==> src/rtl/fifo_wr_arbiter_if.sv <==
// fifo_wr_arbiter_if
// Bundles the producer handshake, the FIFO write port and the arbiter
// status outputs that connect to fifo_wr_arbiter.
//
// Signals:
//   req_valid  producer -> arbiter  per-requester word valid
//   req_data   producer -> arbiter  requester i data at [i*DATA_WIDTH +: DATA_WIDTH]
//   req_ready  arbiter -> producer  per-requester accept, one-hot or zero
//   wfull      FIFO -> arbiter      FIFO full flag (write domain)
//   winc       arbiter -> FIFO      FIFO write enable
//   wdata      arbiter -> FIFO      FIFO write data
//   grant_id   arbiter -> observer  index of current or last owner
//   busy       arbiter -> observer  high while a grant is active
//
// Modports:
//   master  the arbiter side
//   slave   the producer/FIFO environment side
interface fifo_wr_arbiter_if #(
  parameter int DATA_WIDTH = 8,
  parameter int NUM_REQ    = 4,
  parameter int ID_W       = $clog2(NUM_REQ)
) ();

  logic [NUM_REQ-1:0]            req_valid;
  logic [NUM_REQ*DATA_WIDTH-1:0] req_data;
  logic [NUM_REQ-1:0]            req_ready;
  logic                          wfull;
  logic                          winc;
  logic [DATA_WIDTH-1:0]         wdata;
  logic [ID_W-1:0]               grant_id;
  logic                          busy;

  modport master (
    input  req_valid, req_data, wfull,
    output req_ready, winc, wdata, grant_id, busy
  );

  modport slave (
    output req_valid, req_data, wfull,
    input  req_ready, winc, wdata, grant_id, busy
  );

endinterface

==> src/rtl/fifo_wr_arbiter.sv <==
// fifo_wr_arbiter
// Shares the single write port of the asynchronous FIFO among NUM_REQ
// producers. Grants are round-robin and bursted: the owner may write up to
// MAX_BURST words, then the arbiter returns to IDLE for one cycle and picks
// the next requester searching upward from the one after the last owner.
// The FIFO full flag stalls the owner without releasing it.
//
// Ports:
//   wclk_i    write-domain clock, the only clock
//   wrst_n_i  synchronous active-low reset, sampled on rising wclk_i
//   bus       fifo_wr_arbiter_if master modport (handshake, FIFO port, status)
//
// Build option:
//   FIFO_WR_ARB_HIPRI_EN  when defined, requester 0 wins every arbitration
//                         in which it is valid; otherwise pure round-robin.
module fifo_wr_arbiter #(
  parameter int DATA_WIDTH = 8,
  parameter int NUM_REQ    = 4,
  parameter int MAX_BURST  = 4,
  parameter int ID_W       = $clog2(NUM_REQ)
) (
  input  logic              wclk_i,
  input  logic              wrst_n_i,
  fifo_wr_arbiter_if.master bus
);

  localparam int CNT_W = $clog2(MAX_BURST + 1);

  typedef enum logic {IDLE, GRANT} state_e;

  state_e                state_q, state_d;
  logic [ID_W-1:0]       grant_id_q, grant_id_d;
  logic [ID_W-1:0]       rr_ptr_q, rr_ptr_d;
  logic [CNT_W-1:0]      burst_cnt_q, burst_cnt_d;

  logic [ID_W-1:0]       sel_id;
  logic                  sel_found;
  logic                  owner_valid;
  logic [DATA_WIDTH-1:0] owner_data;
  logic                  active;
  logic                  beat;
  logic                  last_beat;

  function automatic logic [ID_W-1:0] next_id(input logic [ID_W-1:0] id);
    if (id == ID_W'(NUM_REQ - 1)) return '0;
    return id + 1'b1;
  endfunction

  // Round-robin pick: first valid requester at or after rr_ptr, wrapping.
  always_comb begin
    int idx;
    idx       = 0;
    sel_id    = '0;
    sel_found = 1'b0;
    for (int k = 0; k < NUM_REQ; k++) begin
      idx = int'(rr_ptr_q) + k;
      if (idx >= NUM_REQ) idx = idx - NUM_REQ;
      if (!sel_found && bus.req_valid[ID_W'(idx)]) begin
        sel_found = 1'b1;
        sel_id    = ID_W'(idx);
      end
    end
`ifdef FIFO_WR_ARB_HIPRI_EN
    if (bus.req_valid[0]) begin
      sel_found = 1'b1;
      sel_id    = '0;
    end
`endif
  end

  // Mux out the current owner's valid and data word.
  always_comb begin
    owner_valid = 1'b0;
    owner_data  = '0;
    for (int i = 0; i < NUM_REQ; i++) begin
      if (grant_id_q == ID_W'(i)) begin
        owner_valid = bus.req_valid[i];
        owner_data  = bus.req_data[i*DATA_WIDTH +: DATA_WIDTH];
      end
    end
  end

  // Outputs drop as soon as reset is asserted, without waiting for an edge.
  assign active    = (state_q == GRANT) && wrst_n_i;
  assign beat      = active && owner_valid && !bus.wfull;
  assign last_beat = beat && (burst_cnt_q == CNT_W'(MAX_BURST - 1));

  always_comb begin
    bus.req_ready = '0;
    for (int i = 0; i < NUM_REQ; i++) begin
      if (active && grant_id_q == ID_W'(i)) bus.req_ready[i] = !bus.wfull;
    end
  end

  assign bus.winc     = beat;
  assign bus.wdata    = beat ? owner_data : '0;
  assign bus.grant_id = grant_id_q;
  assign bus.busy     = (state_q == GRANT);

  // Next-state: a grant ends on its last beat or when the owner drops valid;
  // a full FIFO alone never ends it. The counter stops at MAX_BURST-1.
  always_comb begin
    state_d     = state_q;
    grant_id_d  = grant_id_q;
    rr_ptr_d    = rr_ptr_q;
    burst_cnt_d = burst_cnt_q;
    case (state_q)
      IDLE: begin
        if (sel_found) begin
          state_d     = GRANT;
          grant_id_d  = sel_id;
          burst_cnt_d = '0;
        end
      end
      GRANT: begin
        if (beat && !last_beat) burst_cnt_d = burst_cnt_q + 1'b1;
        if (last_beat || !owner_valid) begin
          state_d  = IDLE;
          rr_ptr_d = next_id(grant_id_q);
        end
      end
      default: state_d = IDLE;
    endcase
  end

  always_ff @(posedge wclk_i) begin
    if (!wrst_n_i) begin
      state_q     <= IDLE;
      grant_id_q  <= '0;
      rr_ptr_q    <= '0;
      burst_cnt_q <= '0;
    end else begin
      state_q     <= state_d;
      grant_id_q  <= grant_id_d;
      rr_ptr_q    <= rr_ptr_d;
      burst_cnt_q <= burst_cnt_d;
    end
  end

endmodule

==> src/flat_wrapper.sv <==
// flat-port wrapper written by rule: the top's interface ports become plain ports
module fifo_wr_arbiter_flat 
#(
  parameter int DATA_WIDTH = 8,
  parameter int NUM_REQ    = 4,
  parameter int MAX_BURST  = 4,
  parameter int ID_W       = $clog2(NUM_REQ)
)
  (wclk_i, wrst_n_i, bus_req_valid, bus_req_data, bus_wfull, bus_req_ready, bus_winc, bus_wdata, bus_grant_id, bus_busy);
  fifo_wr_arbiter_if #(.DATA_WIDTH(DATA_WIDTH), .NUM_REQ(NUM_REQ), .ID_W(ID_W)) bus_i ();
  input  logic wclk_i;
  input  logic wrst_n_i;
  input wire logic [$bits(bus_i.req_valid)-1:0] bus_req_valid;
  input wire logic [$bits(bus_i.req_data)-1:0] bus_req_data;
  input wire logic [$bits(bus_i.wfull)-1:0] bus_wfull;
  output wire logic [$bits(bus_i.req_ready)-1:0] bus_req_ready;
  output wire logic [$bits(bus_i.winc)-1:0] bus_winc;
  output wire logic [$bits(bus_i.wdata)-1:0] bus_wdata;
  output wire logic [$bits(bus_i.grant_id)-1:0] bus_grant_id;
  output wire logic [$bits(bus_i.busy)-1:0] bus_busy;
  assign bus_i.req_valid = bus_req_valid;
  assign bus_i.req_data = bus_req_data;
  assign bus_i.wfull = bus_wfull;
  assign bus_req_ready = bus_i.req_ready;
  assign bus_winc = bus_i.winc;
  assign bus_wdata = bus_i.wdata;
  assign bus_grant_id = bus_i.grant_id;
  assign bus_busy = bus_i.busy;
  fifo_wr_arbiter #(.DATA_WIDTH(DATA_WIDTH), .NUM_REQ(NUM_REQ), .MAX_BURST(MAX_BURST), .ID_W(ID_W)) u_core (.wclk_i(wclk_i), .wrst_n_i(wrst_n_i), .bus(bus_i));
endmodule
==> config.mk <==
export PLATFORM = ihp-sg13g2
export DESIGN_NAME = fifo_wr_arbiter_flat
export DESIGN_NICKNAME = d
export VERILOG_FILES = /design/src/rtl/fifo_wr_arbiter_if.sv /design/src/rtl/fifo_wr_arbiter.sv /design/src/flat_wrapper.sv
export SDC_FILE = /design/constraint.sdc
export NUM_CORES = 1
export LEC_CHECK = 0
export ABC_AREA = 1
export ABC_CLOCK_PERIOD_IN_PS = 1030
export BUFFER_PORTS_ARGS = -buffer_cell sg13g2_buf_2
export CAP_MARGIN = 5
export CORE_MARGIN = 35
export CORE_UTILIZATION = 40
export DETAILED_ROUTE_END_ITERATION = 6
export HOLD_SLACK_MARGIN = 0.1
export PLACE_DENSITY = 0.73
export SYNTH_ARGS = -nofsm -noshare
export SYNTH_HDL_FRONTEND = slang
export SYNTH_SLANG_ARGS = --single-unit
==> constraint.sdc <==
create_clock -name wclk_i -period 1.03 [get_ports wclk_i]
set_clock_uncertainty 0.2 [all_clocks]
set_input_delay 0.0515 -clock wclk_i [delete_from_list [all_inputs] [get_ports wclk_i]]
set_output_delay 0.0515 -clock wclk_i [all_outputs]
set_load 0.1 [all_outputs]
After elaboration in Yosys (flattened, before gate mapping)
Index checks and enable logic that the tools add are counted.
{"block": "totals", "word_cells": 99, "in_bits": 39, "ff_bits": 8}
{"block": "classes", "eq_ne": 6, "addsub": 9, "n_mux": 48, "bitwise": 1, "n_reduce_logical": 23, "n_lt_le_gt_ge": 8}
{"cell": "$mux W8", "count": 5}
{"cell": "$mux W1", "count": 25}
{"cell": "$mux W2", "count": 10}
{"cell": "$lt A2 B4 Y1 const B", "count": 4}
{"cell": "$logic_and A1 B1 Y1", "count": 12}
{"cell": "$ge A3 B3 Y1 const B", "count": 3}
{"cell": "$bmux W1 S2", "count": 4}
{"cell": "$sub A2 B1 Y2 const B", "count": 4}
{"cell": "$add A2 B2 Y3 const B", "count": 2}
{"cell": "$logic_not A1 Y1", "count": 6}
{"cell": "$mux W3", "count": 2}
{"cell": "$pmux W3 S2", "count": 1}
{"cell": "$reduce_and A2 Y1", "count": 3}
{"cell": "$eq A2 B2 Y1 const B", "count": 2}
{"cell": "$add A2 B1 Y3 const B", "count": 1}
{"cell": "$add A3 B1 Y3 const B", "count": 1}
{"cell": "$eq A3 B2 Y1 const B", "count": 1}
{"cell": "$ge A2 B3 Y1 const B", "count": 1}
{"cell": "$add A2 B1 Y2 const B", "count": 1}
{"cell": "$eq A2 B1 Y1 const B", "count": 1}
{"cell": "$logic_not A2 Y1", "count": 1}
{"cell": "$ne A2 B1 Y1 const B", "count": 1}
{"cell": "$ne A2 B2 Y1 const B", "count": 1}
{"cell": "$pmux W1 S2", "count": 1}
{"cell": "2 further kinds", "count": 2}

Depth between registers and ports, before layout
Gate-level depths: netlist of run 1.
{"block": "logic_depth", "depth_word": 17, "depth_mapped": 10}

Worst setup path before layout of run 1
Ideal clock, no wire load.
{"block": "synth_path", "kind": "flip-flop to output port", "start": "register u_core.state_q, in the netlist u_core.bus.busy", "end": "output port bus_wdata[0]", "stages_incl_launch_ff": 5, "path_slack_ps": -859, "n_path_buf": 0, "t_required_ps": 778, "arrival_time_ps": 1638, "cell_sequence": "dfrbpq_1 -> nand3b_1 -> inv_2 -> nand2_2 -> a21oi_1"}
{"block": "synth_via", "elab_chain_cells": 4}
{"element": "start: declaration", "line": "fifo_wr_arbiter.sv:31", "rtl": "state_e state_q, state_d;"}
{"element": "start signal: assignment", "line": "fifo_wr_arbiter.sv:133", "rtl": "state_q <= state_d;"}
{"element": "$logic_and A1 B1 Y1", "line": "fifo_wr_arbiter.sv:84", "rtl": "assign active = (state_q == GRANT) && wrst_n_i;"}
{"element": "$logic_and A1 B1 Y1 (2 in series)", "line": "fifo_wr_arbiter.sv:85", "rtl": "assign beat = active && owner_valid && !bus.wfull;"}
{"element": "$mux W8", "line": "fifo_wr_arbiter.sv:96", "rtl": "assign bus.wdata = beat ? owner_data : '0;"}
{"element": "end: declaration", "line": "flat_wrapper.sv:18", "rtl": "output wire logic [$bits(bus_i.wdata)-1:0] bus_wdata;"}
No other way between the ends.

Worst setup path in the final report of run 1
{"block": "layout_path", "start": "register u_core.state_q, in the netlist u_core.bus.busy", "end": "output port bus_wdata[7]"}
The elaborated chain is that of the path after synthesis.

==> impl_metrics.csv, run 1 <==
group,metric,value,unit
outcome,outcome,"finished with violations",
outcome,failed_checks,"setup timing",
route,vias_per_cell,5.85,
route,remaining_drc_errors,0,
global_routing,overflow,0,
power_and_ir_drop,leakage,65.7,nW
sta,maxSlewViolCount,0,
sta,worst_pin_slew,0.216,ns
global_routing,antenna_found_initial,0,
yosys,syn_area,0.00160,sq mm
placement,gp_congestion,0.584,
sta,rsz0062_at_grt,"yes",
setup_path,endpoint_kind,"primary output",
sta,setup_violations,21,
route,drtIter0Drc,139,
cells_and_area,fin_cells,265,
run,drv_cap,0,
global_routing,grt_pass1_wl,9890,um
yosys,synth.top_cell.area_share,24.5,%
sta,tns,-4.69,ns
yosys,ys_seq_elements,8,
cells_and_area,area_growth_syn_to_layout,105,%
cells_and_area,drive_gt1_share,51.3,%
placement,dp_slack,-0.167,ns
placement,dp.cells,249,
setup_path,cpMaxStageDelayCell,"dfrbpq_2",
yosys,synth-seq-area-share,24.5,%
sta,finalCritPeriodShare,128,%
setup_path,cp.arrival,1.06,ns
yosys,synth_area_leaders,"dfrbpq_1, nor2_1, nand2_1",
cells_and_area,postLayoutCellArea,0.00329,sq mm
power_and_ir_drop,power_frac_seq,24.5,%
route,wl_per_cell,27.3,um
route,ant_nets,0,
sta,setup_slack,-0.286,ns
power_and_ir_drop,power_frac_comb,69.5,%
placement,dp_hpwl,5660,um
floorplanning,dieArea,0.0178,sq mm
setup_path,crit_required,0.78,ns
yosys,yosysMostFrequentCell,"nor2_1",
cts,htree_levels,1,
global_routing,grt.total_usage,4.97,%
sta,fmaxAchievable,760,MHz
cts,cts_tree,"built",
global_routing,grt_max_degree,9,
yosys,synth_top_area_cell,"dfrbpq_1",
setup_path,slowest_delay,0.20,ns
setup_path,crit_path_max_fanout,8,
yosys,synthTopCellsByCount,"nor2_1, nand2_1, inv_1",
power_and_ir_drop,pwr-share-clk,6.1,%
min_path,min_path_type,"register to register",
route,wirelength_metal2,3130,um
setup_path,crit_chain,"nand3b_1, buf_2, inv_2, nand2_2, buf_8, a21oi_2, buf_16",
cts,clockBufferDepth,2,
route,wl_metal3,3650,um
yosys,synth_warnings,1,
power_and_ir_drop,switching_power,1.13,mW
cells_and_area,final_nets,305,
power_and_ir_drop,vdd_drop_max,12.6,mV
yosys,syn_area_per_cell,10.3,sq um
floorplanning,die_w,133,um
yosys,synthCells,155,
floorplanning,io_pins,55,
cts,cts_buffers,3,
floorplanning,initial_core_util,44.9,%
power_and_ir_drop,power,2.32,mW
power_and_ir_drop,p_int,1.20,mW
setup_path,critPathKind,"register to primary output",
global_routing,grt_pass1_vias,1388,
route,routed_wl,7230,um
sta,max_slew_margin,91.4,%
power_and_ir_drop,swShare,48.5,%
yosys,ys.flop_type,"dfrbpq_1",
cts,cts.sinks,8,
route,vias,1551,
cells_and_area,antenna_cells,0,
cts,clkLatencyLatePin,0.16,ns
sta,fin_crit,1.32,ns
cts,cts_root_buf,"buf_2",
cts,clk_pin_slew,0.05,ns
power_and_ir_drop,p_per_area,707,mW/mm^2
floorplanning,rows,15,
placement,portBuffers,54,
sta,finalHoldViolations,0,
floorplanning,die_h,133,um
route,drt_first_pass_iters,4,
yosys,synth_cell_type_count,17,
setup_path,cp-start-kind,"register",
floorplanning,nWellTaps,0,
route,metal4_length,443,um
placement,placed_cell_area,0.00296,sq mm
floorplanning,coreArea,0.00357,sq mm
sta,drv_fanout,0,
[routing by layer]
| metal | part of all wire [%] | global-route usage (%) |
|---|---|---|
| Metal4 | 6.1 | 0 |
| Metal5 | 0 | 0 |
| Metal3 | 51 | 8.89 |
| Metal2 | 43 | 11.2 |
[worst max-delay path, delay by kind of cell (launching register included)]
family / cells / cell delay, ns
buffers and inverters: 4 / 0.39
flip-flops: 1 / 0.20
AO/OA/AOI/OAI: 1 / 0.11
AND/OR/NAND/NOR: 2 / 0.21
[repair_timing]
| item | in CTS | in global routing |
|---|---|---|
| gates cloned | 0 | 0 |
| gates resized for setup | 30 | 22 |
| pin swaps | 18 | 9 |
| endpoints found under the hold margin | 8 | 0 |
| setup buffers | 8 | 4 |
| endpoints found under the setup margin | 21 | 23 |
| hold buffers | 1 | 0 |
[per-stage QoR]
step           hold slack [ns]  utilization (%)
4_1_cts                  0.109             89.5
5_1_grt                  0.130             92.2
2_1_floorplan          -0.0614                -
3_5_place_dp            0.0951             83.1
6_report                 0.113             92.2
3_3_place_gp            0.0910             83.1
[path summary, 6_finish.rpt]
check             cells after the start               endpoint  slack [ns]                   start
hold reg to reg                       2  u_core.burst_cnt_q[2]        0.11   u_core.burst_cnt_q[2]
setup / recovery                      7           bus_wdata[7]       -0.29         u_core.bus.busy
hold / removal                        2  u_core.burst_cnt_q[2]        0.11   u_core.burst_cnt_q[2]
setup reg to reg                     11     u_core.rr_ptr_q[1]       -0.25  u_core.bus.grant_id[0]
[power groups by stage]
stage               logic (mW)  registers (mW)  clock network [mW]
floorplan                0.681           0.689                   0
global placement          1.25           0.561                   0
detailed placement        1.29           0.566                   0
CTS                       1.44           0.564               0.141
global route              1.71           0.571               0.154
finish                    1.61           0.569               0.141
[cell families (layout without fill, tap and decap cells)]
logic type / Yosys count / count (layout) / share of synthesized area, %
simple gates: 84 / 84 / 41.1
buf+inv: 24 / 127 / 9.98
flops: 8 / 8 / 24.5
compound gates: 36 / 36 / 22.2
xor+xnor: 2 / 2 / 1.81
other cells: 1 / 8 / 0.454
[registers in the layout, indices dropped and copies added (netlist names)]
register / flops
u_core.bus.grant_id: 2
u_core.bus.busy: 1
u_core.rr_ptr_q: 2
u_core.burst_cnt_q: 3
[layout make-up]
cell class | count | area, sq um
flip-flops and latches | 8 | 399
clock buffers | 4 | 34.5
repair buffers | 100 | 1390
tie cells | 8 | 58.1
inverters | 23 | 169
fillers | 93 | 279
multi-input cells | 122 | 1240
[layout by cell type, fill, tap and decap left out, types with 7 or more instances in the layout]
master	n
o21ai_1	7
inv_1	11
buf_16	13
nor2_1	13
buf_2	47
a21oi_2	9
a22oi_1	16
buf_1	37
nand2_2	21
nand2_1	18
tiehi	8
nor2_2	22
(Power assumes the default switching activity.)
==> inputs of run 2 (changes only) <==
--- a/config.mk
+++ b/config.mk
@@ -5,15 +5,15 @@
 export SDC_FILE = /design/constraint.sdc
 export NUM_CORES = 1
 export LEC_CHECK = 0
-export ABC_AREA = 1
 export ABC_CLOCK_PERIOD_IN_PS = 1030
 export BUFFER_PORTS_ARGS = -buffer_cell sg13g2_buf_2
 export CAP_MARGIN = 5
-export CORE_MARGIN = 35
-export CORE_UTILIZATION = 40
+export CORE_AREA = 35 35 98 101
 export DETAILED_ROUTE_END_ITERATION = 6
+export DIE_AREA = 0 0 133 136
 export HOLD_SLACK_MARGIN = 0.1
-export PLACE_DENSITY = 0.73
+export PLACE_DENSITY = 0.7
+export RECOVER_POWER = 25
 export SYNTH_ARGS = -nofsm -noshare
 export SYNTH_HDL_FRONTEND = slang
 export SYNTH_SLANG_ARGS = --single-unit
==> impl_metrics.csv, run 2 <==
group,metric,value,unit
cts,clk_pin_slew,0.05,ns
setup_path,cp-start-kind,"register",
cells_and_area,n_fill_cell,166,
floorplanning,nWellTaps,0,
yosys,syn_area_per_cell,16.0,sq um
cts,cts_root_buf,"buf_2",
yosys,ys_seq_elements,8,
power_and_ir_drop,leakage,96.4,nW
yosys,syn_area,0.00144,sq mm
cells_and_area,largest_reg_flops,3,
sta,fmaxAchievable,778,MHz
outcome,outcome,"finished with violations",
setup_path,crit_path_max_fanout,5,
yosys,synth_area_leaders,"dfrbpq_1, mux4_1, and2_1",
route,top_layer_used,"Metal4",
yosys,synthTopCellsByCount,"and2_1, mux4_1, dfrbpq_1, inv_1, a21oi_1",
cts,cts_buffers,3,
cells_and_area,area_growth_syn_to_layout,95.3,%
yosys,synth_top_area_cell,"dfrbpq_1",
floorplanning,die_h,136,um
power_and_ir_drop,vdd_drop_max,2.74,mV
route,wirelength_metal2,2540,um
cells_and_area,postLayoutCellArea,0.00282,sq mm
sta,tns,-3.48,ns
sta,worst_pin_slew,0.176,ns
setup_path,cp.arrival,1.03,ns
yosys,yosysMostFrequentCell,"and2_1",
floorplanning,rows,16,
floorplanning,initial_core_util,37.9,%
global_routing,grt.total_usage,4.24,%
run,drv_cap,0,
floorplanning,dieArea,0.0181,sq mm
cts,clkLatencyLatePin,0.16,ns
sta,rsz0062_at_grt,"yes",
setup_path,critPathKind,"register to primary output",
sta,drv_fanout,0,
global_routing,grt_pass1_vias,1026,
cells_and_area,fin_util,74.1,%
sta,setup_violations,19,
route,drt_first_pass_iters,4,
yosys,synth_cell_type_count,26,
route,routed_wl,5750,um
cells_and_area,antenna_cells,0,
setup_path,endpoint_kind,"primary output",
setup_path,crit_required,0.78,ns
floorplanning,die_w,133,um
floorplanning,io_pins,55,
global_routing,overflow,0,
route,wl_metal3,3060,um
placement,gp_congestion,0.577,
sta,maxSlewViolCount,0,
cells_and_area,mostFrequentLayoutCell,"buf_2",
yosys,synth_warnings,1,
route,wl_per_cell,31.4,um
cells_and_area,layout_common_cells,"buf_2, buf_1, buf_16, mux4_1",
cts,htree_levels,1,
global_routing,grt_max_degree,8,
global_routing,grt_pass1_wl,8090,um
cells_and_area,drive_gt1_share,52.5,%
route,vias,999,
route,remaining_drc_errors,0,
sta,finalHoldViolations,0,
cells_and_area,final_nets,223,
power_and_ir_drop,power,1.02,mW
sta,finalCritPeriodShare,125,%
placement,portBuffers,54,
route,metal4_length,151,um
placement,dp_hpwl,5130,um
yosys,synth-seq-area-share,27.2,%
placement,dp.cells,170,
cts,cts_tree,"built",
cells_and_area,largest-register,"u_core.burst_cnt_q",
outcome,failed_checks,"setup timing",
yosys,synth.top_cell.area_share,27.2,%
min_path,min_path_type,"primary input to register",
sta,max_slew_margin,93.0,%
global_routing,antenna_found_initial,0,
route,ant_nets,0,
sta,fin_crit,1.29,ns
power_and_ir_drop,p_per_area,361,mW/mm^2
cts,clockBufferDepth,2,
yosys,synthCells,90,
sta,setup_slack,-0.256,ns
route,vias_per_cell,5.46,
floorplanning,coreArea,0.00380,sq mm
cells_and_area,fin_cells,183,
placement,placed_cell_area,0.00263,sq mm
cts,cts-hold-fix-buffers,1,
route,drtIter0Drc,24,
yosys,ys.flop_type,"dfrbpq_1",
cts,cts.sinks,8,
==> run 2: cell count changes after synthesis, moves of 3 or more <==
cell / before / now
inv_2: 6 / 0
mux4_1: 0 / 9
nand2_1: 33 / 5
buf_1: 0 / 3
nand2b_1: 0 / 3
a21oi_1: 13 / 7
inv_1: 17 / 8
a22oi_1: 16 / 1
nand2_2: 6 / 0
nor2_1: 34 / 2
and3_1: 0 / 4
and2_1: 0 / 10
==> run 2: where the power goes <==
part	internal, mW	switching (mW)
clock network	0.0685	0.0718
logic	0.220	0.203
registers	0.445	0.00973
==> run 2: cells by family after synthesis <==
family                    after synthesis  synth area share (%)
and+or+nand+nor                        39                  26.4
AOI/OAI and AO/OA                      17                  12.1
buffers and inverters                  15                  9.06
muxes                                   9                  23.8
DFF                                     8                  27.2
xor gates and xnor gates                1                  1.01
other                                   1                 0.503
==> run 2: area by class of cell <==
cell class | instances | area [sq um] | area share, %
Timing Repair Buffer | 89 | 1300 | 46.2
Sequential cell | 8 | 397 | 14.1
Tie cell | 8 | 58.1 | 2.06
Inverter | 8 | 45.4 | 1.61
Multi-Input combinational cell | 66 | 982 | 34.8
Clock buffer | 4 | 34.5 | 1.22
==> run 2: metrics by stage <==
stage | hold WS [ns] | worst slack (ns)
floorplan | -0.0620 | -0.421
global placement | 0.124 | -0.0983
detailed placement | 0.146 | -0.147
CTS | 0.0476 | -0.265
global route | 0.0633 | -0.323
finish | 0.0456 | -0.256
==> run 2: critical path, stage by stage, from the launching register on <==
cell      delay, ns
dfrbpq_2       0.20
mux4_1         0.21
nor2b_2        0.12
buf_2          0.11
and2_2         0.14
buf_16         0.10
==> run 2: final timing paths <==
check | from | endpoint | slack [ns] | cells after the start
worst max register to register | u_core.bus.grant_id[1] | u_core.burst_cnt_q[0] | -0.17 | 6
worst min-delay path | bus_req_valid[2] | u_core.burst_cnt_q[2] | 0.05 | 5
worst max-delay path | u_core.bus.grant_id[1] | bus_wdata[7] | -0.26 | 5
worst min register to register | u_core.rr_ptr_q[1] | u_core.rr_ptr_q[1] | 0.15 | 2
==> run 2: timing repair <==
| action | CTS | global route |
|---|---|---|
| setup endpoints to repair | 21 | 24 |
| resized for setup | 12 | 8 |
| pin swaps | 11 | 5 |
| endpoints found under the hold margin | 8 | 1 |
| setup buffers | 9 | 3 |
==> run 2: layer usage <==
layer / vias to the layer above / global-route usage [%]
Metal5: - / 0
Metal4: 0 / 0.0254
Metal3: 28 / 7.90
Metal2: 456 / 9.15
Metal1: 515 / -
